[config.mk]
export PLATFORM = asap7
export DESIGN_NAME = y_line_fetch
export DESIGN_NICKNAME = d
export VERILOG_FILES = /design/src/rtl/y_line_fetch.sv
export SDC_FILE = /design/constraint.sdc
export NUM_CORES = 1
export LEC_CHECK = 0
export ABC_AREA = 0
export BUFFER_PORTS_ARGS = -buffer_cell BUFx2_ASAP7_75t_R
export CAP_MARGIN = 5
export CORE_MARGIN = 1.5
export CORE_UTILIZATION = 40
export CORNER = BC
export DETAILED_ROUTE_END_ITERATION = 7
export PLACE_DENSITY = 0.77
export SYNTH_ARGS = -nofsm -noshare
export SYNTH_HDL_FRONTEND = slang
export SYNTH_SLANG_ARGS = --single-unit
[constraint.sdc]
# times in ps, capacitances in fF
create_clock -name clock -period 1640 [get_ports clock]
set_input_delay 82 -clock clock [delete_from_list [all_inputs] [get_ports clock]]
set_output_delay 82 -clock clock [all_outputs]
set_load 1 [all_outputs]
[src/rtl/y_line_fetch.sv]
// Y line fetch: turns a decoded line-address pair into two SRAM reads and
// presents both captured lines as one valid/ready output beat.
module y_line_fetch #(
   parameter int                ADDR_W    = 11,
   parameter int                DATA_W    = 256,
   parameter logic [ADDR_W-1:0] NULL_ADDR = {ADDR_W{1'b1}}
) (
   input  logic              clock,
   input  logic              reset,
   input  logic [ADDR_W-1:0] yLF_addr1,
   input  logic [ADDR_W-1:0] yLF_addr2,
   input  logic              yLF_reqValid,
   output logic              yLF_memRdEn,
   output logic [ADDR_W-1:0] yLF_memAddr,
   input  logic [DATA_W-1:0] yLF_memRdData,
   output logic [DATA_W-1:0] yLF_line1,
   output logic [DATA_W-1:0] yLF_line2,
   output logic              yLF_line2Valid,
   output logic              yLF_outValid,
   input  logic              yLF_outReady,
   output logic              yLF_busy,
   output logic              yLF_overflow
);

   typedef enum logic [2:0] {
      S_IDLE,
      S_ISSUE1,
      S_ISSUE2,
      S_CAP2,
      S_OUT
   } state_t;

   state_t            r_state;
   state_t            w_state_nxt;
   logic [ADDR_W-1:0] r_a1;
   logic [ADDR_W-1:0] r_a2;
   logic [ADDR_W-1:0] r_pend_a1;
   logic [ADDR_W-1:0] r_pend_a2;
   logic [ADDR_W-1:0] w_ld_a1;
   logic [ADDR_W-1:0] w_ld_a2;
   logic [ADDR_W-1:0] r_mem_addr;
   logic              r_mem_rd_en;
   logic              r_pend_vld;
   logic              r_line2_vld;
   logic              r_out_vld;
   logic              r_ovf;
   logic [DATA_W-1:0] r_line1;
   logic [DATA_W-1:0] r_line2;
   logic              w_req;
   logic              w_hs;
   logic              w_free;
   logic              w_load;
   logic              w_pend_wr;
   logic              w_pend_clr;
   logic              w_ovf_set;

   // addr1 == NULL_ADDR is the decoder's idle pattern, not a request
   assign w_req  = yLF_reqValid && (yLF_addr1 != NULL_ADDR);
   assign w_hs   = r_out_vld && yLF_outReady;
   assign w_free = (r_state == S_IDLE) || ((r_state == S_OUT) && w_hs);

   always_ff @(posedge clock or posedge reset) begin
      if (reset) begin
         r_state <= S_IDLE;
      end else begin
         r_state <= w_state_nxt;
      end
   end

   always_comb begin
      w_state_nxt = r_state;
      w_load      = 1'b0;
      w_ld_a1     = r_a1;
      w_ld_a2     = r_a2;
      w_pend_wr   = 1'b0;
      w_pend_clr  = 1'b0;
      w_ovf_set   = 1'b0;

      case (r_state)
         S_ISSUE1: w_state_nxt = S_ISSUE2;
         S_ISSUE2: w_state_nxt = S_CAP2;
         S_CAP2:   w_state_nxt = S_OUT;
         S_OUT:    if (w_hs) w_state_nxt = S_IDLE;
         default:  w_state_nxt = r_state;
      endcase

      // Pending always wins a free slot; a same-cycle request refills it
      if (w_free) begin
         if (r_pend_vld) begin
            w_load      = 1'b1;
            w_ld_a1     = r_pend_a1;
            w_ld_a2     = r_pend_a2;
            w_state_nxt = S_ISSUE1;
            if (w_req) begin
               w_pend_wr = 1'b1;
            end else begin
               w_pend_clr = 1'b1;
            end
         end else if (w_req) begin
            w_load      = 1'b1;
            w_ld_a1     = yLF_addr1;
            w_ld_a2     = yLF_addr2;
            w_state_nxt = S_ISSUE1;
         end
      end else if (w_req) begin
         if (!r_pend_vld) begin
            w_pend_wr = 1'b1;
         end else begin
            w_ovf_set = 1'b1;
         end
      end
   end

   always_ff @(posedge clock) begin
      if (w_load) begin
         r_a1 <= w_ld_a1;
         r_a2 <= w_ld_a2;
      end
      if (w_pend_wr) begin
         r_pend_a1 <= yLF_addr1;
         r_pend_a2 <= yLF_addr2;
      end
   end

   // Read strobe/address are registered from the state being entered
   always_ff @(posedge clock or posedge reset) begin
      if (reset) begin
         r_mem_rd_en <= 1'b0;
         r_mem_addr  <= NULL_ADDR;
         r_pend_vld  <= 1'b0;
         r_ovf       <= 1'b0;
         r_line1     <= '0;
         r_line2     <= '0;
         r_line2_vld <= 1'b0;
         r_out_vld   <= 1'b0;
      end else begin
         case (w_state_nxt)
            S_ISSUE1: begin
               r_mem_rd_en <= 1'b1;
               r_mem_addr  <= w_ld_a1;
            end
            S_ISSUE2: begin
               r_mem_rd_en <= (r_a2 != NULL_ADDR);
               r_mem_addr  <= r_a2;
            end
            default: begin
               r_mem_rd_en <= 1'b0;
               r_mem_addr  <= NULL_ADDR;
            end
         endcase

         if (w_pend_wr) begin
            r_pend_vld <= 1'b1;
         end else if (w_pend_clr) begin
            r_pend_vld <= 1'b0;
         end

         if (w_ovf_set) begin
            r_ovf <= 1'b1;
         end

         if (r_state == S_ISSUE2) begin
            r_line1 <= yLF_memRdData;
         end

         if (r_state == S_CAP2) begin
            r_out_vld <= 1'b1;
            if (r_a2 != NULL_ADDR) begin
               r_line2     <= yLF_memRdData;
               r_line2_vld <= 1'b1;
            end else begin
               r_line2     <= '0;
               r_line2_vld <= 1'b0;
            end
         end else if ((r_state == S_OUT) && w_hs) begin
            r_out_vld <= 1'b0;
         end
      end
   end

   assign yLF_memRdEn    = r_mem_rd_en;
   assign yLF_memAddr    = r_mem_addr;
   assign yLF_line1      = r_line1;
   assign yLF_line2      = r_line2;
   assign yLF_line2Valid = r_line2_vld;
   assign yLF_outValid   = r_out_vld;
   assign yLF_busy       = r_pend_vld;
   assign yLF_overflow   = r_ovf;

endmodule
Word level (Yosys, flattened, before mapping)
Index checks and enable logic that the tools add are counted.

word-level totals
  register bits after elaboration = 575
  bits of input ports = 282
  output and inout bits = 528
  word-level logic and storage cells = 61

cells by class
  equal/unequal tests = 8
  mux-type cells = 31
  reduce and logical (&&, ||, !) cells = 9

operator list
  kind                                                             count
  256-bit 2-to-1 mux                                               1
  11-bit 2-to-1 mux                                                5
  11-bit inequality test, second input constant                    2
  11-bit case mux with 2 select lines                              1
  1-bit 2-to-1 mux                                                 18
  3-bit 2-to-1 mux                                                 4
  3-bit case mux with 4 select lines                               1
  3-bit by 2-bit == test with 1-bit output, second input constant  3
  3-bit by 1-bit == test with 1-bit output, second input constant  2
  2-bit nonzero test                                               3
  3-bit == test, second input constant                             1
  1-bit logical AND                                                3
  3-bit logical NOT                                                1
  3-bit AND reduction                                              1
  1-bit case mux with 2 select lines                               1
  1-bit logical OR                                                 1

Depth between registers and ports, before layout
Gate-level depths: netlist of run 1.

  depth in word-level cells = 8
  gate-level depth with buffers = 8
  mapped depth without buffers = 5

Worst setup path before layout of run 1
OpenSTA, ideal clock, no wires.

  kind = input to register
  start = input yLF_addr1[4]
  end = register r_a2[0]
  setup time = 15.1 ps
  data arrival time = 211.7 ps
  required time = 1,624.9 ps
  path slack = 1,413.2 ps
  stages on the path = 6
  path buffers = 2
  cells stage by stage = AND4x1 > AO31x2 > AO221x1 > BUFx2 > BUFx2 > OA21x2

between the ends
  cells in the longest elaborated chain, start to end = 6
  elaborated cells between the ends (all ways) = 7
  classes of those cells = eq/ne (1); mux (3); reduce/logical (3)

ends and longest elaborated chain
  element                          line  RTL
  start: declaration               10    input logic [ADDR_W-1:0] yLF_addr1,
  11-bit inequality test *         58    assign w_req = yLF_reqValid && (yLF_addr1 != NULL_ADDR);
  1-bit logical AND *              58
  1-bit 2-to-1 mux                 99    end else if (w_req) begin
  1-bit 2-to-1 mux                 89    if (r_pend_vld) begin
  1-bit 2-to-1 mux                 88    if (w_free) begin
  3-bit AND reduction (no line) *  n/a
  end signal: assignment           117   r_a2 <= w_ld_a2;
  end: declaration                 36    logic [ADDR_W-1:0] r_a2;

Mark *: on every way between the ends. The rest lies on a longest branch, timed or not.
A chain may end at the register's enable or synchronous reset.

Worst setup path after layout of run 1
  start = register r_state[0]
  end = register r_line1[153], in the netlist yLF_line1[153]

between the ends
  cells in the longest elaborated chain, start to end = 1

ends and longest elaborated chain
  element                                   line  RTL
  start: declaration                        33    state_t r_state;
  start signal: assignment                  66    r_state <= w_state_nxt;
  3-bit by 2-bit == test with 1-bit output  162   if (r_state == S_ISSUE2) begin
  end signal: assignment                    163   r_line1 <= yLF_memRdData;
  end: declaration                          47    logic [DATA_W-1:0] r_line1;

No other way between the ends.

==> results of run 1 <==
## metrics by stage
step                hold WS, ps  power (mW)  cell area (um^2)  instances
detailed placement         43.5       0.357               428       3664
CTS                       0.815       0.722               440       3716
global route               6.37       0.739               440       3717
finish                     11.1       0.719               440       3717
floorplan                  41.6       0.334               371       2700
global placement           44.0       0.357               428       3663
## layout make-up
type,instances,area share (%)
Tap cell,271,1.80
Tie cell,531,5.28
Multi-Input combinational cell,917,22.8
Timing Repair Buffer,825,13.9
Sequential cell,564,47.9
Clock inverter,10,0.239
Inverter,557,5.55
Clock buffer,42,2.45
## power by group through the flow
stage | Clock (mW) | Combinational, mW | Sequential, mW
6_report | 0.369 | 0.0493 | 0.301
2_1_floorplan | 0 | 0.0246 | 0.309
3_5_place_dp | 0 | 0.0484 | 0.309
3_3_place_gp | 0 | 0.0481 | 0.309
5_1_grt | 0.386 | 0.0523 | 0.300
4_1_cts | 0.372 | 0.0486 | 0.301
## sequential cells by signal, indices dropped and copies added, names as in the netlist
| signal | count |
|---|---|
| yLF_line1 | 256 |
| r_a2 | 11 |
| yLF_memAddr | 11 |
| yLF_memRdEn | 1 |
| yLF_line2 | 256 |
| r_pend_a2 | 11 |
| yLF_overflow | 1 |
| yLF_outValid | 1 |
| yLF_busy | 1 |
| r_pend_a1 | 11 |
| r_state | 3 |
| yLF_line2Valid | 1 |
## synthesized netlist by cell type, types with 3 or more instances
cell	n	area share, %
AND2x2	16	0.40
AND3x1	24	0.60
AND4x1	3	0.088
AO21x1	38	0.96
AO222x2	11	0.55
AO22x1	26	0.98
AO22x2	230	9.6
BUFx2	78	1.6
BUFx3	26	0.65
BUFx6f	25	1.0
DFFASRHQNx1	531	58
DFFHQNx1	33	2.8
INVx1	555	7.0
NAND2x1	285	7.2
OA21x2	268	7.9
## kinds of logic (layout without fill, tap and decap cells)
kind of cell | Yosys count | in the layout
buffers and inverters | 688 | 1434
AO/OA/AOI/OAI | 579 | 579
flip-flops | 564 | 564
AND/OR/NAND/NOR | 336 | 336
adder cells (fa/ha/maj) | 1 | 1
other | 1 | 531
XOR/XNOR | 1 | 1
## path summary, 6_finish.rpt
check | slack (ps) | end | cells past startpoint
worst min register to register | 44 | yLF_outValid | 1
worst max-delay path | 1097 | yLF_line1[153] | 6
min in group asynchronous | 19 | yLF_line2[137] | 2
worst min-delay path | 11 | yLF_line2[33] | 2
worst max register to register | 1097 | yLF_line1[153] | 6
max in group asynchronous | 1284 | yLF_line1[255] | 5
## layer usage
metal  vias to the layer above  share of wire, %  wire [um]
M6                           6             0.011          1
M4                         538                17       1560
M5                          10               8.5        804
M1                        8737                 -          -
M3                        2242                44       4150
M2                       13600                31       2900
M7                           -                 0          0
==> metrics.md, run 1 <==
| Metric | Value |
|---|---|
| Setup slack after layout | `1097 ps` |
| # diodes | `0` |
| Top Family by Delay on Critical Path | `buffers and inverters` |
| Final core area utilization | `51.3%` |
| H-tree depth | `1` |
| Max Transition Viols Final | `92` |
| Power per cell area | `1630 nW/um^2` |
| Largest net degree at the start of global routing | `127` |
| Commonest non-fill, non-tap cell in the layout | `BUFx2` |
| Peak supply drop | `925 uV` |
| P_int | `around 0.50 mW` |
| Worst EP arrival | `601 ps` |
| Crit Path Max Fanout | `115` |
| Failing checks | `slew limit` |
| Hold Startpoint | `yLF_memRdData[33]` |
| Clk pin slew, worst setup/hold paths | `17 ps` |
| Crit path time final | `543 ps` |
| Hold_buf cts | `0` |
| Net Sw Frac | `29.9%` |
| Post-synthesis adder-cell area fraction | `0.0377%` |
| Ys Warns | `1` |
| Switch Pwr | `between 0.2 and 0.25 mW` |
| Sequential cell area fraction in the yosys report | `between 60% and 70%` |
| Worst path most repeated cell | `BUFx6f` |
| ANT nets after route | `0` |
| DIE AREA | `1060 um^2` |
| Hold Crit Class | `in -> reg` |
| Worst skew pair latency | `between 80 and 90 ps` |
| Root Buffer Master | `BUFx8` |
| Worst EP required | `1698 ps` |
| Final Setup Violations | `0` |
| Fillcell total | `4155` |
| Via count | `25.1k` |
| Worst Setup SP | `r_state[0]` |
| Static Leakage | `about 210 nW` |
| Crit share post-route | `33.1%` |
| CORE AREA | `858 um^2` |
| Max-cap viol count | `0` |
| Critical path launch point type | `flop` |
| Global-route wire length before repair | `13600 um` |
| RSZ-0062 raised after global routing | `false` |
| Num CTS Buffers | `29` |
| GRT Overall Usage | `10.2%` |
| CTS-repair resized insts | `0` |
| Syn avg cell area | `0.160 um^2` |
| Router iterations before antenna repair | `4` |
| Unique masters post-synth | `29` |
| Cell Area, Synth | `348 um^2` |
| Slew of the pin with the lowest slew margin | `367 ps` |
| Setup Fix Bufs, Post-CTS | `0` |
| WP buf/inv | `3` |
| Share of layout cells above drive strength 1 | `41.0%` |
| Cell Rows | `108` |
| # DRC | `0` |
| Outcome | `finished, violations left` |
| Vias in the first global route | `roughly 22k` |
| CTS tree | `done` |
| Per-cell routed wire length | `2.54 um` |
| Ys flop type | `DFFASRHQNx1` |
| Clock share of power | `51.3%` |
| M2 Resource Use GR | `22.1%` |
| Slowest Stage Delay on Critical Path | `around 70 ps` |
| Remaining global-route overflow | `0` |
| Largest buffer count on any clock path | `3` |
| Final Hold Vio Count | `0` |
| FF+latch count, synth | `approximately 560` |
| Place WS | `1231 ps` |
| Net count reported at finish | `3707` |
| Initial Util | `about two fifths` |
| Worst path cell trace | `INVx1 -> OR3x4 -> BUFx6f -> BUFx6f -> NAND2x1 -> OA21x2` |
| CP endpoint kind | `flop` |
| Crit path max-delay cell type | `OR3x4` |
| Setup TNS | `0 ps` |
| Compound-cell area share of the yosys netlist | `20.3%` |
| Crit Path Category | `reg -> reg` |
| Gr busiest metal | `M2` |
| Routability cong. | `0.612` |
| Drt initial violations | `711` |
| Simple-Gate Fraction of Synth Area | `8.49%` |
| # clock sinks | `564` |
| Die height | `32.5 um` |
| Register area | `211 um^2` |
| # IOs | `810` |
| Commonest non-fill, non-tap cells in the layout | `815 x BUFx2, 554 x INVx1, 531 x DFFASRHQNx1, 531 x TIEHIx1, 285 x NAND2x1` |
| GR M4 Demand/Resource | `5.30%` |
| Routed vias/inst | `6.76` |
| Die Wd | `32.5 um` |
| DP HPWL | `7090 um` |
| Area occupied by multi-input gates | `approximately 100 um^2` |
| Final setup skew | `14.5 ps` |
| FFs w/ async S/R, synth | `between 90% and 100%` |
| Largest family of logic cells by synthesized area | `compound AO/OA/AOI/OAI gates` |
| Combinational share of power | `~6.9%` |
| Crit Reg-Reg Startpoint | `r_state[0]` |
| Rel. slew slack | `-14.8%` |
| Layout area overhead | `26.5%` |
| Mapped Cells | `2170` |
| IO buf count | `809` |
| M3 Use GR | `19.2%` |
| Drt total wl | `between 9000 and 10000 um` |
| Seq pwr share | `41.8%` |
| XOR/XNOR Fraction of Synth Area | `0.0461%` |
| Fmax | `1840 MHz` |
Note: power is estimated with default switching activity, not from simulation.
==> run 2: changes to the inputs <==
- clock period: 1640 -> 502 ps (I/O delays scaled with it)
==> metrics.md, run 2 (synthesis results as in run 1) <==
| Metric | Value |
|---|---|
| Peak supply drop | `approximately 3600 uV` |
| CTS tree | `done` |
| Crit Path Category | `reg -> reg` |
| CTS-repair resized insts | `0` |
| Via count | `35.1k` |
| Global-route wire length before repair | `~16000 um` |
| Num CTS Buffers | `28` |
| Slew of the pin with the lowest slew margin | `211 ps` |
| Per-cell routed wire length | `roughly 2.6 um` |
| Register area | `211 um^2` |
| Commonest non-fill, non-tap cell in the layout | `BUFx2` |
| Top Family by Delay on Critical Path | `buffers and inverters` |
| DP HPWL | `about 7300 um` |
| Crit path time final | `339 ps` |
| Net Sw Frac | `30.5%` |
| ANT nets after route | `0` |
| R2r worst-path depth | `6` |
| Hold Startpoint | `yLF_memRdData[232]` |
| Fmax | `slightly below 3000 MHz` |
| Routed vias/inst | `~6.8` |
| Area occupied by multi-input gates | `100 um^2` |
| # diodes | `0` |
| Max Transition Viols Final | `0` |
| Critical path launch point type | `flop` |
| Rel. slew slack | `34.0%` |
| Combinational share of power | `14.8%` |
| Worst path cell trace | `INVx1 -> OR3x4 -> BUFx3 -> NAND2x1 -> OA21x2 -> BUFx2` |
| Clock share of power | `47.5%` |
| Hold WS | `-9.74 ps` |
| Seq pwr share | `37.6%` |
| Cell Rows | `approximately 110` |
| Crit Path Max Fanout | `84` |
| Fillcell total | `2792` |
| Hold Crit Class | `in -> reg` |
| Final Hold Vio Count | `4` |
| Crit Reg-Reg Startpoint | `r_state[0]` |
| Layout area overhead | `57.6%` |
| Routability cong. | `between 0.6 and 0.7` |
| GRT Overall Usage | `12.1%` |
| DIE AREA | `approximately 1100 um^2` |
| Final setup skew | `14.8 ps` |
| Vias in the first global route | `26.8k` |
| Final Non-Filler Cells | `5195` |
| RSZ-0062 raised after global routing | `false` |
| CP Depth | `6` |
| Setup TNS | `0 ps` |
| Worst EP required | `567 ps` |
| # IOs | `810` |
| Post-route cell area | `548 um^2` |
| Initial Util | `40.5%` |
| Die Wd | `32.5 um` |
| Worst Setup SP | `r_state[0]` |
| WP buf/inv | `3` |
| Worst EP arrival | `404 ps` |
| Drt initial violations | `811` |
| Slowest Stage Delay on Critical Path | `78 ps` |
| CP endpoint kind | `flop` |
| Largest net degree at the start of global routing | `approximately 120` |
| Drt total wl | `13400 um` |
| Placed cells | `3678` |
| # clock sinks | `between 500 and 600` |
| IO buf count | `809` |
| Dpl cell area | `429 um^2` |
| Root Buffer Master | `BUFx8` |
| Share of layout cells above drive strength 1 | `around three fifths` |
| Router iterations before antenna repair | `4` |
| Outcome | `finished, violations left` |
| Max-cap viol count | `0` |
| Power Total | `2.61 mW` |
| Net count reported at finish | `5184` |
| Failing checks | `hold timing` |
| Static Leakage | `approximately 290 nW` |
| CORE AREA | `858 um^2` |
| Remaining global-route overflow | `0` |
| Switch Pwr | `0.795 mW` |
| Clk pin slew, worst setup/hold paths | `25 ps` |
| Die height | `32.5 um` |
| P_int | `1.81 mW` |
| Power per cell area | `4760 nW/um^2` |
| # DRC | `0` |
| Largest buffer count on any clock path | `3` |
| Commonest non-fill, non-tap cells in the layout | `2275 x BUFx2, 554 x INVx1, 531 x DFFASRHQNx1, 531 x TIEHIx1, 285 x NAND2x1` |
| Crit path max-delay cell type | `OR3x4` |
| H-tree depth | `1` |
| Crit share post-route | `between 60% and 70%` |
| Final Setup Violations | `0` |
| Worst skew pair latency | `between 80 and 90 ps` |
| Depth of the worst hold-timing path | `5` |
run 2: cell count changes in the layout (fill, tap and decap cells not counted):
cell          before   now
BUFx3              6    17
INVx5              0     3
BUFx8              6     8
INVx3              7     4
BUFx4f             0     1
BUFx24             0     1
BUFx16f           28    26
INVx4              3     5
BUFx6f             8    11
INVx11             0     1
CKINVDCx6p67       1     0
BUFx2            815  2275
run 2: area by class of cell:
| type | count | area share, % |
|---|---|---|
| Sequential cell | 564 | 38.5 |
| Timing Repair Buffer | 2303 | 30.9 |
| Multi-Input combinational cell | 917 | 18.3 |
| Inverter | 557 | 4.48 |
| Tie cell | 531 | 4.24 |
| Clock buffer | 40 | 1.98 |
| Tap cell | 271 | 1.44 |
| Clock inverter | 12 | 0.189 |
run 2: final timing paths:
| kind | end | slack, ps |
|---|---|---|
| setup reg to reg | yLF_line1[67] | 163 |
| min in group asynchronous | yLF_line1[133] | 11 |
| hold reg to reg | yLF_outValid | 46 |
| setup / recovery | yLF_line1[67] | 163 |
| max in group asynchronous | yLF_line1[240] | 322 |
| hold / removal | yLF_line1[232] | -10 |
run 2: stage by stage:
step	util (%)	setup slack [ps]	hold slack [ps]
after floorplan	-	10.1	26.9
after global placement	50.0	208	39.7
after CTS	57.8	180	-49.6
after detailed placement	50.0	204	40.0
after global routing	63.9	162	-11.0
final	63.9	163	-9.74
run 2: power by group through the flow:
stage | Sequential [mW] | Combinational (mW) | Clock (mW)
after CTS | 0.983 | 0.259 | 1.24
after global routing | 0.980 | 0.398 | 1.28
after global placement | 1.01 | 0.157 | 0
after detailed placement | 1.01 | 0.158 | 0
final | 0.981 | 0.387 | 1.24
after floorplan | 1.01 | 0.0801 | 0
run 2: tightest hold or removal path: stages:
cell and delay [ps]:
BUFx2 10, BUFx2 12, BUFx2 13, BUFx2 15, OA21x2 17
run 2: routing by layer:
| metal | track usage [%] | up-vias | wire length [um] |
|---|---|---|---|
| M7 | 0.0477 | - | 0 |
| M6 | 0.00588 | 4 | 7 |
| M5 | 5.09 | 28 | 1070 |
| M4 | 5.67 | 855 | 2280 |
| M3 | 24.6 | 4405 | 6700 |
| M2 | 24.4 | 18200 | 3390 |
| M1 | - | 11700 | - |
run 2: timing repair:
item                                   in CTS  in global routing
hold buffers                              748                717
endpoints found under the hold margin     666                467
setup buffers                               0                  0
==> run 3: changes to the inputs <==
- clock period: 502 -> 350 ps (I/O delays scaled with it)
==> metrics.md, run 3 (synthesis results as in run 1) <==
| Metric | Value |
|---|---|
| Fmax | `3510 MHz` |
| Share of layout cells above drive strength 1 | `60.2%` |
| Fillcell total | `2711` |
| DR WL M4 | `2540 um` |
| Net count reported at finish | `5368` |
| Per-cell routed wire length | `2.73 um` |
| Remaining global-route overflow | `0` |
| Net Sw Frac | `30.7%` |
| Slew of the pin with the lowest slew margin | `between 150 and 200 ps` |
| # clock sinks | `~560` |
| Final Setup Violations | `0` |
| Seq pwr share | `37.2%` |
| Final Hold Vio Count | `23` |
| Setup Fix Bufs, Post-CTS | `0` |
| WP buf/inv | `2` |
| # IOs | `810` |
| Dpl cell area | `between 400 and 500 um^2` |
| Slowest Stage Delay on Critical Path | `60 ps` |
| Largest net degree at the start of global routing | `131` |
| P_int | `2.62 mW` |
| Final setup skew | `13.2 ps` |
| CP endpoint kind | `flop` |
| H-tree depth | `1` |
| Crit path max-delay cell type | `OR3x4` |
| Failing checks | `hold timing` |
| Combinational share of power | `between 15 and 20%` |
| Die Wd | `32.5 um` |
| Post-route cell area | `562 um^2` |
| Clock share of power | `46.8%` |
| Worst path cell trace | `INVx1 -> OR3x4 -> BUFx24 -> NAND2x1 -> OA21x2` |
| DIE AREA | `1060 um^2` |
| Switch Pwr | `roughly 1.2 mW` |
| Rel. slew slack | `40.7%` |
| Critical path launch point type | `flop` |
| Via count | `between 30k and 40k` |
| Clk pin slew, worst setup/hold paths | `17 ps` |
| Hold Crit Class | `in -> async` |
| Root Buffer Master | `BUFx8` |
| Top Metal Used | `M7` |
| Router iterations before antenna repair | `4` |
| Outcome | `finished, violations left` |
| Num CTS Buffers | `29` |
| Power per cell area | `between 6000 and 7000 nW/um^2` |
| Max-cap viol count | `0` |
| ANT nets after route | `0` |
| Initial Util | `40.5%` |
| Routed vias/inst | `6.90` |
| DP HPWL | `between 7000 and 8000 um` |
| CTS tree | `done` |
| Drt initial violations | `slightly above 1k` |
| Top Family by Delay on Critical Path | `simple AND/OR/NAND/NOR gates` |
| Vias in the first global route | `27.5k` |
| Commonest non-fill, non-tap cell in the layout | `BUFx2` |
| Routed M3 length | `7430 um` |
| Drt total wl | `roughly 15000 um` |
| Layout area overhead | `61.7%` |
| Routability cong. | `0.614` |
| # diodes | `0` |
| Static Leakage | `299 nW` |
| Max Transition Viols Final | `0` |
| CORE AREA | `858 um^2` |
| Crit share post-route | `81.4%` |
| GRT Overall Usage | `roughly 12%` |
| Peak supply drop | `between 4000 and 5000 uV` |
| Global-route wire length before repair | `16500 um` |
| Worst skew pair latency | `84 ps` |
| Hold WS | `-5.27 ps` |
| Crit path time final | `approximately 280 ps` |
| Worst EP required | `~410 ps` |
| Setup TNS | `0 ps` |
| # DRC | `0` |
| Die height | `32.5 um` |
| Commonest non-fill, non-tap cells in the layout | `2431 x BUFx2, 555 x INVx1, 531 x DFFASRHQNx1, 531 x TIEHIx1, 285 x NAND2x1` |
| RSZ-0062 raised after global routing | `false` |
| Crit Path Max Fanout | `61` |
| Crit Path Category | `reg -> reg` |
| Routed length on M2 | `3490 um` |
| Worst EP arrival | `348 ps` |
| IO buf count | `a little over 800` |
| Cell Rows | `108` |
| Largest buffer count on any clock path | `3` |
-- run 3: cell types whose count changed in the layout (fill, tap and decap cells not counted), sizes merged --
cell,change
BUF,+183
-- run 3: metal layers --
layer | track usage, % | up-vias
M7 | 0 | -
M6 | 0 | 8
M5 | 4.17 | 40
M4 | 5.34 | 973
M3 | 26.1 | 5048
M2 | 25.7 | 19000
M1 | - | 12100
-- run 3: power groups by stage --
| stage | Combinational, mW | Sequential (mW) | Clock [mW] |
|---|---|---|---|
| 6_report | 0.603 | 1.41 | 1.77 |
| 5_1_grt | 0.618 | 1.41 | 1.82 |
| 4_1_cts | 0.377 | 1.41 | 1.75 |
| 3_5_place_dp | 0.230 | 1.45 | 0 |
| 3_3_place_gp | 0.229 | 1.45 | 0 |
| 2_1_floorplan | 0.115 | 1.45 | 0 |
-- run 3: stage by stage --
stage | setup slack, ps | util, % | std cells | power, mW
finish | 65.2 | 65.5 | 5378 | 3.78
global route | 64.4 | 65.5 | 5378 | 3.84
CTS | 78.2 | 58.2 | 4511 | 3.53
detailed placement | 97.9 | 50.4 | 3706 | 1.68
global placement | 104 | 50.4 | 3706 | 1.68
floorplan | 46.5 | - | 2700 | 1.56
-- run 3: timing repair --
| action | 4_1_cts | 5_1_grt |
|---|---|---|
| resized for setup | 0 | 0 |
| hold buffers | 753 | 867 |
| hold endpoints to repair | 710 | 519 |
-- run 3: final timing paths --
check / startpoint / end / slack, ps / cells after the start
max reg2reg: r_state[0] / yLF_line1[160] / 65 / 5
min reg2reg: yLF_outValid / yLF_outValid / 44 / 1
min: reset / yLF_line1[109] / -5 / 5
min in group clock: yLF_memRdData[5] / yLF_line1[5] / -4 / 6
max: r_state[0] / yLF_line1[160] / 65 / 5
max in group asynchronous: reset / yLF_line1[249] / 237 / 6
-- run 3: final cells by class --
cell class	count	area (um^2)	share of cell area, %
inverter	557	24.5	4.36
clock inverter	12	0.889	0.158
timing repair buffer	2486	184	32.7
multi-input combinational	917	100	17.9
tap	271	7.90	1.41
tie	531	23.2	4.13
clock buffer	40	10.8	1.91
sequential	564	211	37.5
-- run 3: tightest hold or removal path, cell delays in order --
cell	delay (ps)
BUFx2	10
BUFx2	12
BUFx2	12
BUFx2	18
INVx11	13
